File: src/rtl/fpadd_pipe_if.sv
// Handshake and data bundle for the pipelined floating-point adder.
// The master drives operands and accepts results; the slave is the adder.
interface fpadd_pipe_if #(
  parameter int EXP_W = 8,
  parameter int MAN_W = 23,
  parameter int TAG_W = 4
);
  localparam int W = 1 + EXP_W + MAN_W;

  logic             in_valid;
  logic             in_ready;
  logic [W-1:0]     in_a;
  logic [W-1:0]     in_b;
  logic             in_sub;
  logic [TAG_W-1:0] in_tag;
  logic             out_valid;
  logic             out_ready;
  logic [W-1:0]     out_result;
  logic [TAG_W-1:0] out_tag;
  logic             out_inexact;

  modport master (
    output in_valid, in_a, in_b, in_sub, in_tag, out_ready,
    input  in_ready, out_valid, out_result, out_tag, out_inexact
  );

  modport slave (
    input  in_valid, in_a, in_b, in_sub, in_tag, out_ready,
    output in_ready, out_valid, out_result, out_tag, out_inexact
  );
endinterface

File: src/rtl/fpadd_pipe.sv
// Three-stage floating-point adder/subtractor with round-to-nearest-even.
// S1 unpacks, orders operands by magnitude and aligns the smaller one;
// S2 adds or subtracts the aligned mantissas; S3 normalises and rounds.
// A single global stall freezes every stage while the result is not taken.
module fpadd_pipe #(
  parameter int EXP_W = 8,
  parameter int MAN_W = 23,
  parameter int TAG_W = 4
) (
  input logic         clk,
  input logic         reset,
  fpadd_pipe_if.slave bus
);
  localparam int W  = 1 + EXP_W + MAN_W;
  // hidden bit + mantissa + guard/round/sticky
  localparam int MX = MAN_W + 4;
  // one extra carry bit on top of the extended mantissa
  localparam int SW = MAN_W + 5;
  localparam logic [31:0] SH_MAX = 32'(MAN_W + 3);

  logic stall;

  // S1 combinational
  logic             a_sign, b_sign, a_is_l;
  logic [EXP_W-1:0] a_exp, b_exp, l_exp, s_exp;
  logic [MAN_W-1:0] a_man, b_man;
  logic [MX-1:0]    l_ext, s_ext;
  logic [31:0]      shamt;
  logic [2*MX-1:0]  s_wide;
  logic             s1_sign_d, s1_sub_d;
  logic [EXP_W-1:0] s1_exp_d;
  logic [MX-1:0]    s1_ml_d, s1_ms_d;

  // S1 registers
  logic             s1_valid_q, s1_sign_q, s1_sub_q;
  logic [EXP_W-1:0] s1_exp_q;
  logic [MX-1:0]    s1_ml_q, s1_ms_q;
  logic [TAG_W-1:0] s1_tag_q;

  // S2
  logic [SW-1:0]    s2_sum_d;
  logic             s2_valid_q, s2_sign_q;
  logic [EXP_W-1:0] s2_exp_q;
  logic [SW-1:0]    s2_sum_q;
  logic [TAG_W-1:0] s2_tag_q;

  // S3 combinational
  logic [EXP_W-1:0] lz, n_exp, f_exp;
  logic [MX-1:0]    norm;
  logic [MAN_W:0]   man_r;
  logic             rnd_up, ovf, is_zero, inx_d;
  logic [W-1:0]     res_d;

  // S3 / output registers
  logic             out_valid_q, out_inexact_q;
  logic [W-1:0]     out_result_q;
  logic [TAG_W-1:0] out_tag_q;

  assign stall           = out_valid_q & ~bus.out_ready;
  assign bus.in_ready    = ~stall;
  assign bus.out_valid   = out_valid_q;
  assign bus.out_result  = out_result_q;
  assign bus.out_tag     = out_tag_q;
  assign bus.out_inexact = out_inexact_q;

  // S1: unpack, pick the larger magnitude as L, align S with a sticky bit
  always_comb begin
    a_sign = bus.in_a[W-1];
    a_exp  = bus.in_a[W-2 -: EXP_W];
    a_man  = bus.in_a[MAN_W-1:0];
    b_sign = bus.in_b[W-1] ^ bus.in_sub;
    b_exp  = bus.in_b[W-2 -: EXP_W];
    b_man  = bus.in_b[MAN_W-1:0];
    a_is_l = {a_exp, a_man} >= {b_exp, b_man};
    // a zero exponent means a zero operand, so its hidden bit is clear
    if (a_is_l) begin
      l_exp     = a_exp;
      s_exp     = b_exp;
      l_ext     = {|a_exp, a_man, 3'b000};
      s_ext     = {|b_exp, b_man, 3'b000};
      s1_sign_d = a_sign;
    end else begin
      l_exp     = b_exp;
      s_exp     = a_exp;
      l_ext     = {|b_exp, b_man, 3'b000};
      s_ext     = {|a_exp, a_man, 3'b000};
      s1_sign_d = b_sign;
    end
    shamt = 32'(l_exp - s_exp);
    if (shamt > SH_MAX) shamt = SH_MAX;
    s_wide   = {s_ext, {MX{1'b0}}} >> shamt;
    s1_ms_d  = {s_wide[2*MX-1:MX+1], s_wide[MX] | (|s_wide[MX-1:0])};
    s1_ml_d  = l_ext;
    s1_exp_d = l_exp;
    s1_sub_d = a_sign ^ b_sign;
  end

  // S1 register stage
  always_ff @(posedge clk or posedge reset) begin
    if (reset) begin
      s1_valid_q <= 1'b0;
      s1_sign_q  <= 1'b0;
      s1_sub_q   <= 1'b0;
      s1_exp_q   <= '0;
      s1_ml_q    <= '0;
      s1_ms_q    <= '0;
      s1_tag_q   <= '0;
    end else if (!stall) begin
      s1_valid_q <= bus.in_valid;
      s1_sign_q  <= s1_sign_d;
      s1_sub_q   <= s1_sub_d;
      s1_exp_q   <= s1_exp_d;
      s1_ml_q    <= s1_ml_d;
      s1_ms_q    <= s1_ms_d;
      s1_tag_q   <= bus.in_tag;
    end
  end

  // S2: magnitude add or L-S; L >= S so the difference never goes negative
  always_comb begin
    s2_sum_d = s1_sub_q ? ({1'b0, s1_ml_q} - {1'b0, s1_ms_q})
                        : ({1'b0, s1_ml_q} + {1'b0, s1_ms_q});
  end

  // S2 register stage
  always_ff @(posedge clk or posedge reset) begin
    if (reset) begin
      s2_valid_q <= 1'b0;
      s2_sign_q  <= 1'b0;
      s2_exp_q   <= '0;
      s2_sum_q   <= '0;
      s2_tag_q   <= '0;
    end else if (!stall) begin
      s2_valid_q <= s1_valid_q;
      s2_sign_q  <= s1_sign_q;
      s2_exp_q   <= s1_exp_q;
      s2_sum_q   <= s2_sum_d;
      s2_tag_q   <= s1_tag_q;
    end
  end

  // S3: normalise (carry right-shift or leading-zero left-shift), then RNE round
  always_comb begin
    lz = '0;
    for (int i = 0; i < MX; i++) begin
      if (s2_sum_q[i]) lz = EXP_W'(MX - 1 - i);
    end
    if (s2_sum_q[SW-1]) begin
      norm  = {s2_sum_q[SW-1:2], s2_sum_q[1] | s2_sum_q[0]};
      n_exp = s2_exp_q + EXP_W'(1);
    end else begin
      norm  = s2_sum_q[MX-1:0] << lz;
      n_exp = s2_exp_q - lz;
    end
    // a normalised nonzero sum always has its top bit set
    is_zero = ~norm[MX-1];
    rnd_up  = norm[2] & (norm[1] | norm[0] | norm[3]);
    man_r   = {1'b0, norm[MX-2:3]} + (MAN_W+1)'(rnd_up);
    ovf     = man_r[MAN_W];
    f_exp   = ovf ? n_exp + EXP_W'(1) : n_exp;
    inx_d   = |norm[2:0];
    res_d   = {s2_sign_q, f_exp, man_r[MAN_W-1:0]};
    if (is_zero) begin
      res_d = '0;
      inx_d = 1'b0;
    end
  end

  // S3 / output register stage
  always_ff @(posedge clk or posedge reset) begin
    if (reset) begin
      out_valid_q   <= 1'b0;
      out_result_q  <= '0;
      out_tag_q     <= '0;
      out_inexact_q <= 1'b0;
    end else if (!stall) begin
      out_valid_q   <= s2_valid_q;
      out_result_q  <= res_d;
      out_tag_q     <= s2_tag_q;
      out_inexact_q <= inx_d;
    end
  end
endmodule

File: src/flat_wrapper.sv
// flat-port wrapper written by rule: the top's interface ports become plain ports
module fpadd_pipe_flat 
#(
  parameter int EXP_W = 8,
  parameter int MAN_W = 23,
  parameter int TAG_W = 4
)
  (clk, reset, bus_in_valid, bus_in_a, bus_in_b, bus_in_sub, bus_in_tag, bus_out_ready, bus_in_ready, bus_out_valid, bus_out_result, bus_out_tag, bus_out_inexact);
  fpadd_pipe_if #(.EXP_W(EXP_W), .MAN_W(MAN_W), .TAG_W(TAG_W)) bus_i ();
  input logic clk;
  input logic reset;
  input wire logic [$bits(bus_i.in_valid)-1:0] bus_in_valid;
  input wire logic [$bits(bus_i.in_a)-1:0] bus_in_a;
  input wire logic [$bits(bus_i.in_b)-1:0] bus_in_b;
  input wire logic [$bits(bus_i.in_sub)-1:0] bus_in_sub;
  input wire logic [$bits(bus_i.in_tag)-1:0] bus_in_tag;
  input wire logic [$bits(bus_i.out_ready)-1:0] bus_out_ready;
  output wire logic [$bits(bus_i.in_ready)-1:0] bus_in_ready;
  output wire logic [$bits(bus_i.out_valid)-1:0] bus_out_valid;
  output wire logic [$bits(bus_i.out_result)-1:0] bus_out_result;
  output wire logic [$bits(bus_i.out_tag)-1:0] bus_out_tag;
  output wire logic [$bits(bus_i.out_inexact)-1:0] bus_out_inexact;
  assign bus_i.in_valid = bus_in_valid;
  assign bus_i.in_a = bus_in_a;
  assign bus_i.in_b = bus_in_b;
  assign bus_i.in_sub = bus_in_sub;
  assign bus_i.in_tag = bus_in_tag;
  assign bus_i.out_ready = bus_out_ready;
  assign bus_in_ready = bus_i.in_ready;
  assign bus_out_valid = bus_i.out_valid;
  assign bus_out_result = bus_i.out_result;
  assign bus_out_tag = bus_i.out_tag;
  assign bus_out_inexact = bus_i.out_inexact;
  fpadd_pipe #(.EXP_W(EXP_W), .MAN_W(MAN_W), .TAG_W(TAG_W)) u_core (.clk(clk), .reset(reset), .bus(bus_i));
endmodule
File: config.mk
export PLATFORM = ihp-sg13g2
export DESIGN_NAME = fpadd_pipe_flat
export DESIGN_NICKNAME = d
export VERILOG_FILES = /design/src/rtl/fpadd_pipe_if.sv /design/src/rtl/fpadd_pipe.sv /design/src/flat_wrapper.sv
export SDC_FILE = /design/constraint.sdc
export NUM_CORES = 1
export LEC_CHECK = 0
export BUFFER_PORTS_ARGS = -buffer_cell sg13g2_buf_2
export CELL_PAD_IN_SITES_DETAIL_PLACEMENT = 1
export CELL_PAD_IN_SITES_GLOBAL_PLACEMENT = 1
export CORE_MARGIN = 35
export CORE_UTILIZATION = 50
export CTS_BUF_LIST = sg13g2_buf_8
export DETAILED_ROUTE_END_ITERATION = 7
export HOLD_SLACK_MARGIN = 0.1
export PLACE_DENSITY_LB_ADDON = 0.1
export SLEW_MARGIN = 20
export SYNTH_ARGS = -nofsm -noshare
export SYNTH_HDL_FRONTEND = slang
export SYNTH_SLANG_ARGS = --single-unit
export TNS_END_PERCENT = 1
File: constraint.sdc
create_clock -name clk -period 4.91 [get_ports clk]
set_input_delay 0.491 -clock clk [delete_from_list [all_inputs] [get_ports clk]]
set_output_delay 0.491 -clock clk [all_outputs]
set_load 0.02 [all_outputs]
==> results of run 1 <==
## final timing paths
kind	from	end	slack [ns]	depth (start not counted)
max in group asynchronous	reset	u_core.s1_ml_q[12]	3.20	7
worst max register to register	u_core.s2_sum_q[3]	u_core.bus.out_result[30]	0.77	20
worst min-delay path	u_core.bus.out_result[19]	u_core.bus.out_result[19]	0.28	2
worst min register to register	u_core.bus.out_result[19]	u_core.bus.out_result[19]	0.28	2
min in group asynchronous	reset	u_core.s1_tag_q[1]	0.54	2
worst max-delay path	u_core.s2_sum_q[3]	u_core.bus.out_result[30]	0.77	20
## per-stage QoR
stage               instance area (um2)  hold WS [ns]  utilization [%]  cells
floorplan                         25600         0.262                -   1892
global placement                  25500         0.271             50.5   1908
detailed placement                25500         0.275             50.5   1908
CTS                               26700         0.282             52.9   1971
global route                      26700         0.299             52.9   1971
finish                            26700         0.280             52.9   1971
## synthesized netlist by cell type, drive strengths merged
library cell | count | area share [%]
a21o | 28 | 1.4
a21oi | 146 | 5.2
a221oi | 44 | 2.5
a22oi | 35 | 1.5
and2 | 54 | 1.9
and3 | 5 | 0.25
and4 | 12 | 0.68
buf | 242 | 8.8
dfrbpq | 146 | 28
inv | 92 | 2.0
mux2 | 146 | 10
mux4 | 27 | 4.0
nand2 | 186 | 5.3
nand2b | 41 | 1.5
nand3 | 31 | 1.1
nand3b | 9 | 0.45
nand4 | 25 | 1.1
nor2 | 169 | 4.8
nor2b | 21 | 0.74
nor3 | 61 | 2.2
nor4 | 34 | 1.7
o21ai | 188 | 6.7
or2 | 18 | 0.64
or3 | 4 | 0.20
or4 | 4 | 0.23
xnor2 | 88 | 5.0
xor2 | 36 | 2.0
## worst max-delay path, stage by stage (launching register included)
cell and delay, ns:
dfrbpq_1 0.28, or2_1 0.14, a21oi_1 0.04, o21ai_1 0.09, a21oi_1 0.08, o21ai_1 0.13, a21oi_1 0.12, o21ai_1 0.23
nand2_1 0.33, buf_1 0.20, mux2_1 0.15, a21oi_1 0.17, mux2_1 0.19, a22oi_1 0.19, nor4_2 0.26, nand3_1 0.25
nor4_2 0.27, nand4_1 0.37, nor2_1 0.24, a221oi_1 0.14, or3_1 0.15
## final cells by class
cell class / instances / area (um2) / area share [%]
Clock buffer: 49 / 1160 / 4.33
Sequential cell: 146 / 7150 / 26.8
Multi-Input combinational cell: 1412 / 15700 / 58.9
Inverter: 92 / 501 / 1.88
Timing Repair Buffer: 258 / 2080 / 7.78
Clock inverter: 14 / 76.2 / 0.286
## where the power goes
| part | internal [uW] | switching, uW |
|---|---|---|
| Combinational | 1580 | 2070 |
| Clock | 738 | 406 |
| Sequential | 2180 | 302 |
| Total | 4500 | 2780 |
## cells by family after synthesis
family	after synthesis	synth area share, %
flip-flops	146	27.9
buffers and inverters	334	10.7
AO/OA/AOI/OAI	441	17.2
XOR/XNOR	124	7.02
AND/OR/NAND/NOR	674	22.7
multiplexers	173	14.4
## registers in the layout, indices dropped and copies added, names as in the netlist, 4 cells and up
name                   flops
u_core.bus.out_result     32
u_core.s2_sum_q           28
u_core.s1_ms_q            27
u_core.s1_ml_q            24
u_core.s1_exp_q            8
u_core.s2_exp_q            8
u_core.bus.out_tag         4
u_core.s1_tag_q            4
u_core.s2_tag_q            4
## layer usage
layer	wire, um	part of all wire (%)
Metal2	32400	53
Metal4	2290	3.7
Metal5	24	0.039
Metal3	26400	43
==> impl_metrics.tcl, run 1 <==
set metrics [dict create \
    grt_max_degree 17 \
    violations "fanout limit" \
    antenna_found_initial 0 \
    die_y_um 296 \
    total_power_uw 7280 \
    drt_iter0_drc 912 \
    cts_hold_buf 0 \
    synthCells 1892 \
    vias_per_cell 6.80 \
    path_clk_slew_ns 0.03 \
    maxSlewViolCount 0 \
    initial_core_util_pct 50.8 \
    fp.coreArea_um2 50400 \
    worstMarginPinSlew_ns 0.436 \
    wire_per_inst_um 31.0 \
    drive_gt1_share_pct 9.08 \
    fin_skew_ns 0.00758 \
    cts_tree "done" \
    h-tree-depth 5 \
    cts_buffers 49 \
    fmax_ghz 0.242 \
    critPathMaxFanout 8 \
    diodes 0 \
    pre_cts_slack_ns 0.614 \
    drt_first_pass_iters 5 \
    ys_types 38 \
    post-route-period-util_pct 84.3 \
    rsz0062_at_grt "no" \
    ir_drop_mv 5.41 \
    io_buffers 111 \
    clock-root-buffer "buf_8" \
    hold_path_class "flip-flop to flip-flop" \
    drcViolationCount 0 \
    final_cell_mix "188 x o21ai_1, 184 x nand2_1, 168 x nor2_1" \
    relSlewSlack_pct 82.6 \
    ys_ff_latch 146 \
    gp_congestion 0.512 \
    criticalPathCategory "flip-flop to flip-flop" \
    dieArea_um2 87900 \
    syn_nets 1965 \
    final_hold_viol_count 0 \
    yosys_warnings 1 \
    std_cell_rows 59 \
    cap_violations 0 \
    arrival_ns 4.32 \
    setup_slack_ns 0.770 \
    area_delta_synth_final_pct 4.14 \
    crit_path_end_kind "flip-flop" \
    drv_fanout 1 \
    yosysSeqAreaShare_pct 27.9 \
    setup_violations 0 \
    ant_nets 0 \
    top_usage_layer "Metal2" \
    final_common_cell "o21ai_1" \
    fin_crit_ns 4.14 \
    syn_area_um2 25600 \
    dp_hpwl_um 50000 \
    routed_wl_um 61100 \
    taps 0 \
    grt_pass1_wl_um 94800 \
    post-cts-setup-buffer-count 0 \
    p_leak_uw 1.43 \
    crit_required_ns 5.09 \
    ios 112 \
    synth.avg_cell_area_um2 13.5 \
    dieWidth_um 296 \
    tns_ns 0 \
    cp-start-kind "flip-flop" \
    clockBufferDepth 3 \
    outcome "finished with violations" \
    num_vias 13410 \
    grt_pass1_vias 13810 \
    cts_resized 0 \
    numClockSinks 146 \
    power.density_nw_per_um2 273 \
    use_metal4_pct 0.0952 \
    insertion_delay_ns 0.30 \
    nNetsFinal 2032 \
    fillers 3564 \
    use_metal2_pct 22.4 \
    grt-ovfl-total 0 \
    gr-usage-metal3_pct 13.7 \
    grtUsageTotal_pct 8.82 \
]
Note: power is estimated with default switching activity, not from simulation.
==> run 2, diff against run 1 <==
clock period = 3.9 ns   (was 4.91 ns; I/O delays follow)
==> run 2 against run 1 <==
Compared with the run above: the run still ends with fanout limit unresolved; largest power group unchanged; highest routed layer is now Metal4; combinational power is 30% higher; worst setup slack worse by 0.59 ns; power is 27% higher; wire length is 2.2% higher; cell count is 2.0% higher; sequential power is 23% higher; core utilization is 0.76 points higher; hold slack worse by 0.00059 ns; flip-flop and latch count stayed put.
==> impl_metrics.tcl, run 2 (synthesized netlist as in run 1, its figures left out) <==
set metrics [dict create \
    drv_fanout 1 \
    setup_violations 0 \
    grtUsageTotal_pct 9.00 \
    num_vias 13675 \
    vias_per_cell 6.80 \
    clock-root-buffer "buf_8" \
    cts_tree "done" \
    ios 112 \
    stdcell_count 2011 \
    final_common_cell "o21ai_1" \
    fmax_ghz 0.269 \
    cts_buffers 49 \
    worstMarginPinSlew_ns 0.404 \
    tns_ns 0 \
    io_buffers 111 \
    wirelength_metal2_um 33800 \
    placed_area_um2 25800 \
    fin_skew_ns 0.00826 \
    ir_drop_mv 7.88 \
    insertion_delay_ns 0.31 \
    dieWidth_um 296 \
    final_cell_mix "188 x o21ai_1, 183 x nand2_1, 173 x buf_1" \
    initial_core_util_pct 50.8 \
    violations "fanout limit" \
    total_power_uw 9280 \
    design_area_um2 27100 \
    drt_iter0_drc 777 \
    drcViolationCount 0 \
    largest_reg_flops 32 \
    std_cell_rows 59 \
    arrival_ns 3.90 \
    rsz0062_at_grt "no" \
    placedCellCount 1944 \
    routed_wl_um 62400 \
    path_clk_slew_ns 0.03 \
    grt-ovfl-total 0 \
    wl_metal3_um 26700 \
    grt_pass1_vias 14023 \
    slowest_stage "a21o_1" \
    numClockSinks 146 \
    crit_top_cell "o21ai_1" \
    cap_violations 0 \
    area_delta_synth_final_pct 5.64 \
    cts_hold_buf 0 \
    worstPathCellList "buf_2 > nand2b_1 > a221oi_1 > nor3_1 > o21ai_1 > a221oi_1 > o21ai_1 > a21o_1 > nand2_2 > buf_1 > a21oi_1 > nand4_1 > nand4_1 > buf_8 > buf_1 > mux2_1 > mux2_1 > and2_1 > nor3_1 > a22oi_1 > or4_1 > o21ai_1 > a22oi_1" \
    crit_required_ns 4.08 \
    fin_crit_ns 3.72 \
    crit_path_end_kind "flip-flop" \
    dieArea_um2 87900 \
    metal4_length_um 1950 \
    taps 0 \
    relSlewSlack_pct 83.9 \
    gp_congestion 0.515 \
    critPathMaxFanout 8 \
    clockBufferDepth 3 \
    fp.coreArea_um2 50400 \
    ant_nets 0 \
    maxSlewViolCount 0 \
    antenna_found_initial 0 \
    grt_pass1_wl_um 96400 \
    power.density_nw_per_um2 343 \
    wire_per_inst_um 31.1 \
    final_hold_viol_count 0 \
    cp-start-kind "input port" \
    cp_num_buf_inv 4 \
    r2r_start "u_core.s2_sum_q[4]" \
    die_y_um 296 \
    cp-startpoint "bus_in_a[24]" \
    drt_first_pass_iters 5 \
    min_from "u_core.bus.out_result[17]" \
    grt_max_degree 17 \
    hold_path_class "flip-flop to flip-flop" \
    p_leak_uw 1.40 \
    post-route-period-util_pct 95.4 \
    cp_slowest_stage_delay_ns 0.26 \
    outcome "finished with violations" \
    h-tree-depth 5 \
    drive_gt1_share_pct 9.80 \
    criticalPathCategory "input port to flip-flop" \
    dp_hpwl_um 51300 \
    diodes 0 \
    cp_top_family "compound AO/OA/AOI/OAI gates" \
    nNetsFinal 2072 \
]
run 2: where the power goes:
| group | total [uW] | internal, uW | switching (uW) |
|---|---|---|---|
| registers | 3070 | 2750 | 324 |
| clock network | 1450 | 930 | 523 |
| logic | 4750 | 2050 | 2710 |
| total | 9280 | 5730 | 3550 |
run 2: tightest hold or removal path, cell delays in order (launching register included):
cell      delay, ns
dfrbpq_1       0.17
nand2_1        0.04
o21ai_1        0.04
run 2: timing repair:
| action | 4_1_cts | 5_1_grt |
|---|---|---|
| setup endpoints to repair | 0 | 20 |
| resized for setup | 0 | 5 |
| setup buffers | 0 | 4 |
run 2: area by class of cell:
| cell class | count | area [um2] |
|---|---|---|
| clock buffer | 49 | 1160 |
| fill | 3629 | 23300 |
| multi-input combinational | 1412 | 15800 |
| clock inverter | 14 | 76.2 |
| inverter | 92 | 501 |
| timing repair buffer | 298 | 2430 |
| sequential | 146 | 7150 |
run 2: path summary, 6_finish.rpt:
check                                       endpoint  slack [ns]  depth (start not counted)
min in group asynchronous           u_core.s2_sign_q        0.43                          2
max in group asynchronous         u_core.s2_sum_q[3]        2.47                          6
hold / removal             u_core.bus.out_result[17]        0.28                          2
setup / recovery                   u_core.s1_ms_q[0]        0.18                         23
setup reg to reg           u_core.bus.out_result[30]        0.26                         22
hold reg to reg            u_core.bus.out_result[17]        0.28                          2
run 2: routing by layer:
layer	part of all wire, %	track usage [%]	up-vias
Metal1	-	-	6849
Metal3	43	13.8	284
Metal2	54	23.0	6542
Metal4	3.1	0.105	0
Metal5	0	0	-
run 2: stage by stage:
step,utilization (%),hold slack (ns),setup slack [ns]
finish,53.7,0.279,0.179
global route,53.7,0.243,0.0000719
CTS,53.6,0.250,0.0920
detailed placement,51.1,0.275,-0.0337
global placement,51.1,0.271,0.145
floorplan,-,0.262,0.522
==> run 3, diff against run 2 <==
SETUP_SLACK_MARGIN = 0.3   (was unset)
==> run 3 against run 2 <==
Compared with the run above: the flow still finishes with violations (fanout limit); register-to-register slack better by 0.20 ns; design area up 1.7%; worst setup slack better by 0.17 ns; sequential share of layout area down 0.44 points; wire length up 1.7%; hold slack about the same; global-route usage about the same; die area unchanged.
==> impl_metrics.tcl, run 3 (synthesized netlist as in run 1, its figures left out) <==
set metrics [dict create \
    grt-ovfl-total 0 \
    final_common_cell "buf_1" \
    clockBufferDepth 3 \
    crit_end "u_core.s1_ms_q[0]" \
    metal4_length_um 2230 \
    crit_path_end_kind "flip-flop" \
    r2r_slack_ns 0.46 \
    criticalPathCategory "input port to flip-flop" \
    insertion_delay_ns 0.31 \
    wirelength_metal2_um 34400 \
    diodes 0 \
    clockPowerShare_pct 15.4 \
    cts_tree "done" \
    h-tree-depth 5 \
    numClockSinks 146 \
    slowest_stage "a221oi_1" \
    critPathMaxFanout 8 \
    stdcell_count 2059 \
    dieArea_um2 87900 \
    num_vias 13960 \
    grt_max_degree 17 \
    total_power_uw 9440 \
    grt_pass1_wl_um 96400 \
    dieWidth_um 296 \
    area_delta_synth_final_pct 7.47 \
    cp-startpoint "bus_in_a[24]" \
    comb_power_share_pct 52.1 \
    std_cell_rows 59 \
    grt_pass1_vias 14027 \
    power_switching_share_pct 38.3 \
    clock-root-buffer "buf_8" \
    routed_wl_um 63500 \
    placed_area_um2 25800 \
    design_area_um2 27500 \
    seqPwrFrac_pct 32.6 \
    outcome "finished with violations" \
    ios 112 \
    fin_skew_ns 0.00755 \
    violations "fanout limit" \
    taps 0 \
    vias_per_cell 6.78 \
    ir_drop_mv 10.4 \
    cts_hold_buf 0 \
    r2r-end "u_core.s2_sum_q[27]" \
    placedCellCount 1944 \
    cp_top_family "compound AO/OA/AOI/OAI gates" \
    ant_nets 0 \
    r2r_start "u_core.s1_ms_q[2]" \
    cap_violations 0 \
    path_clk_slew_ns 0.03 \
    cts_buffers 49 \
    fp.coreArea_um2 50400 \
    drt_iter0_drc 892 \
    post-route-period-util_pct 91.0 \
    relSlewSlack_pct 83.7 \
    drv_fanout 1 \
    fin_crit_ns 3.55 \
    power.density_nw_per_um2 343 \
    utilization_pct 54.6 \
    wl_metal3_um 26900 \
    critical_path_depth 26 \
    antenna_found_initial 0 \
    crit_required_ns 4.08 \
    largest_reg_flops 32 \
    reg2reg_depth 19 \
    drt_first_pass_iters 5 \
    p_leak_uw 1.37 \
    p_sw_uw 3620 \
    fmax_ghz 0.282 \
    nNetsFinal 2120 \
    die_y_um 296 \
    io_buffers 111 \
    grtUsageTotal_pct 9.00 \
    final_cell_mix "203 x buf_1, 188 x o21ai_1, 183 x nand2_1" \
    cp_slowest_stage_delay_ns 0.24 \
    wire_per_inst_um 30.8 \
    worstMarginPinSlew_ns 0.408 \
    drive_gt1_share_pct 11.0 \
    gp_congestion 0.515 \
    hold_path_class "input port to flip-flop" \
    drcViolationCount 0 \
    initial_core_util_pct 50.8 \
    setup_violations 0 \
    intPower_uw 5820 \
    maxSlewViolCount 0 \
    final_hold_viol_count 0 \
    rsz0062_at_grt "yes" \
    dp_hpwl_um 51300 \
    cp_num_buf_inv 7 \
    cp-start-kind "input port" \
    arrival_ns 3.73 \
]
[run 3: changes by cell type in the layout (fill, tap and decap cells not counted), moves of 2 or more]
cell,previous run,this run
buf_1,173,203
buf_2,121,134
buf_4,2,7
a21oi_1,142,138
a21oi_2,4,8
nor2_1,168,166
nor2_2,1,3
nor4_1,27,25
nor4_2,7,9
[run 3: worst min path at each step]
stage	from	cells past startpoint	endpoint	slack, ns
after floorplan	u_core.s1_exp_q[6]	2	u_core.s1_exp_q[6]	0.26
after global placement	u_core.bus.out_result[17]	2	u_core.bus.out_result[17]	0.27
after detailed placement	u_core.bus.out_result[17]	2	u_core.bus.out_result[17]	0.27
after CTS	bus_in_tag[0]	2	u_core.s1_tag_q[0]	0.25
after global routing	bus_in_tag[1]	2	u_core.s1_tag_q[1]	0.24
final	bus_in_tag[0]	2	u_core.s1_tag_q[0]	0.28
[run 3: per-stage QoR]
stage | hold slack, ns | setup WS [ns] | TNS (ns)
2_1_floorplan | 0.262 | 0.522 | 0
3_5_place_dp | 0.275 | -0.0337 | -0.0337
3_3_place_gp | 0.271 | 0.145 | 0
6_report | 0.279 | 0.352 | 0
4_1_cts | 0.250 | 0.175 | 0
5_1_grt | 0.242 | 0.138 | 0
[run 3: worst register-to-register path, stage by stage, from the launching register on]
cell and delay (ns):
dfrbpq_1 0.23, nor3_2 0.21, a21oi_1 0.13, xnor2_1 0.23, xnor2_1 0.18, nor4_1 0.11, o21ai_1 0.23, nand3_1 0.19
a221oi_1 0.24, o21ai_1 0.12, and2_1 0.12, a221oi_1 0.27, o21ai_1 0.15, and4_1 0.12, nor3_2 0.15, a21o_1 0.14
o21ai_1 0.09, or2_1 0.14, a221oi_1 0.15, mux2_1 0.12
[run 3: cell type report]
class / count / area [um2]
inverter: 92 / 501
sequential: 146 / 7150
clock inverter: 14 / 76.2
fill: 3630 / 22900
timing repair buffer: 346 / 2840
clock buffer: 49 / 1160
multi-input combinational: 1412 / 15800
[run 3: timing repair]
item	4_1_cts	5_1_grt
pin swaps	0	30
endpoints found under the setup margin	14	37
resized for setup	2	26
setup buffers	0	52
endpoints found under the hold margin	0	0
[run 3: layer usage]
| layer | vias up | global-route usage, % | part of all wire, % |
|---|---|---|---|
| Metal5 | - | 0 | 0 |
| Metal4 | 0 | 0.105 | 3.5 |
| Metal1 | 6950 | - | - |
| Metal2 | 6677 | 23.0 | 54 |
| Metal3 | 333 | 13.8 | 42 |
[run 3: power by group through the flow]
stage | sequential, uW | clock, uW | combinational (uW)
global route | 3130 | 1530 | 5380
detailed placement | 3090 | 0 | 4700
floorplan | 2980 | 0 | 3720
global placement | 3070 | 0 | 4590
finish | 3070 | 1450 | 4910
CTS | 3080 | 1460 | 4720
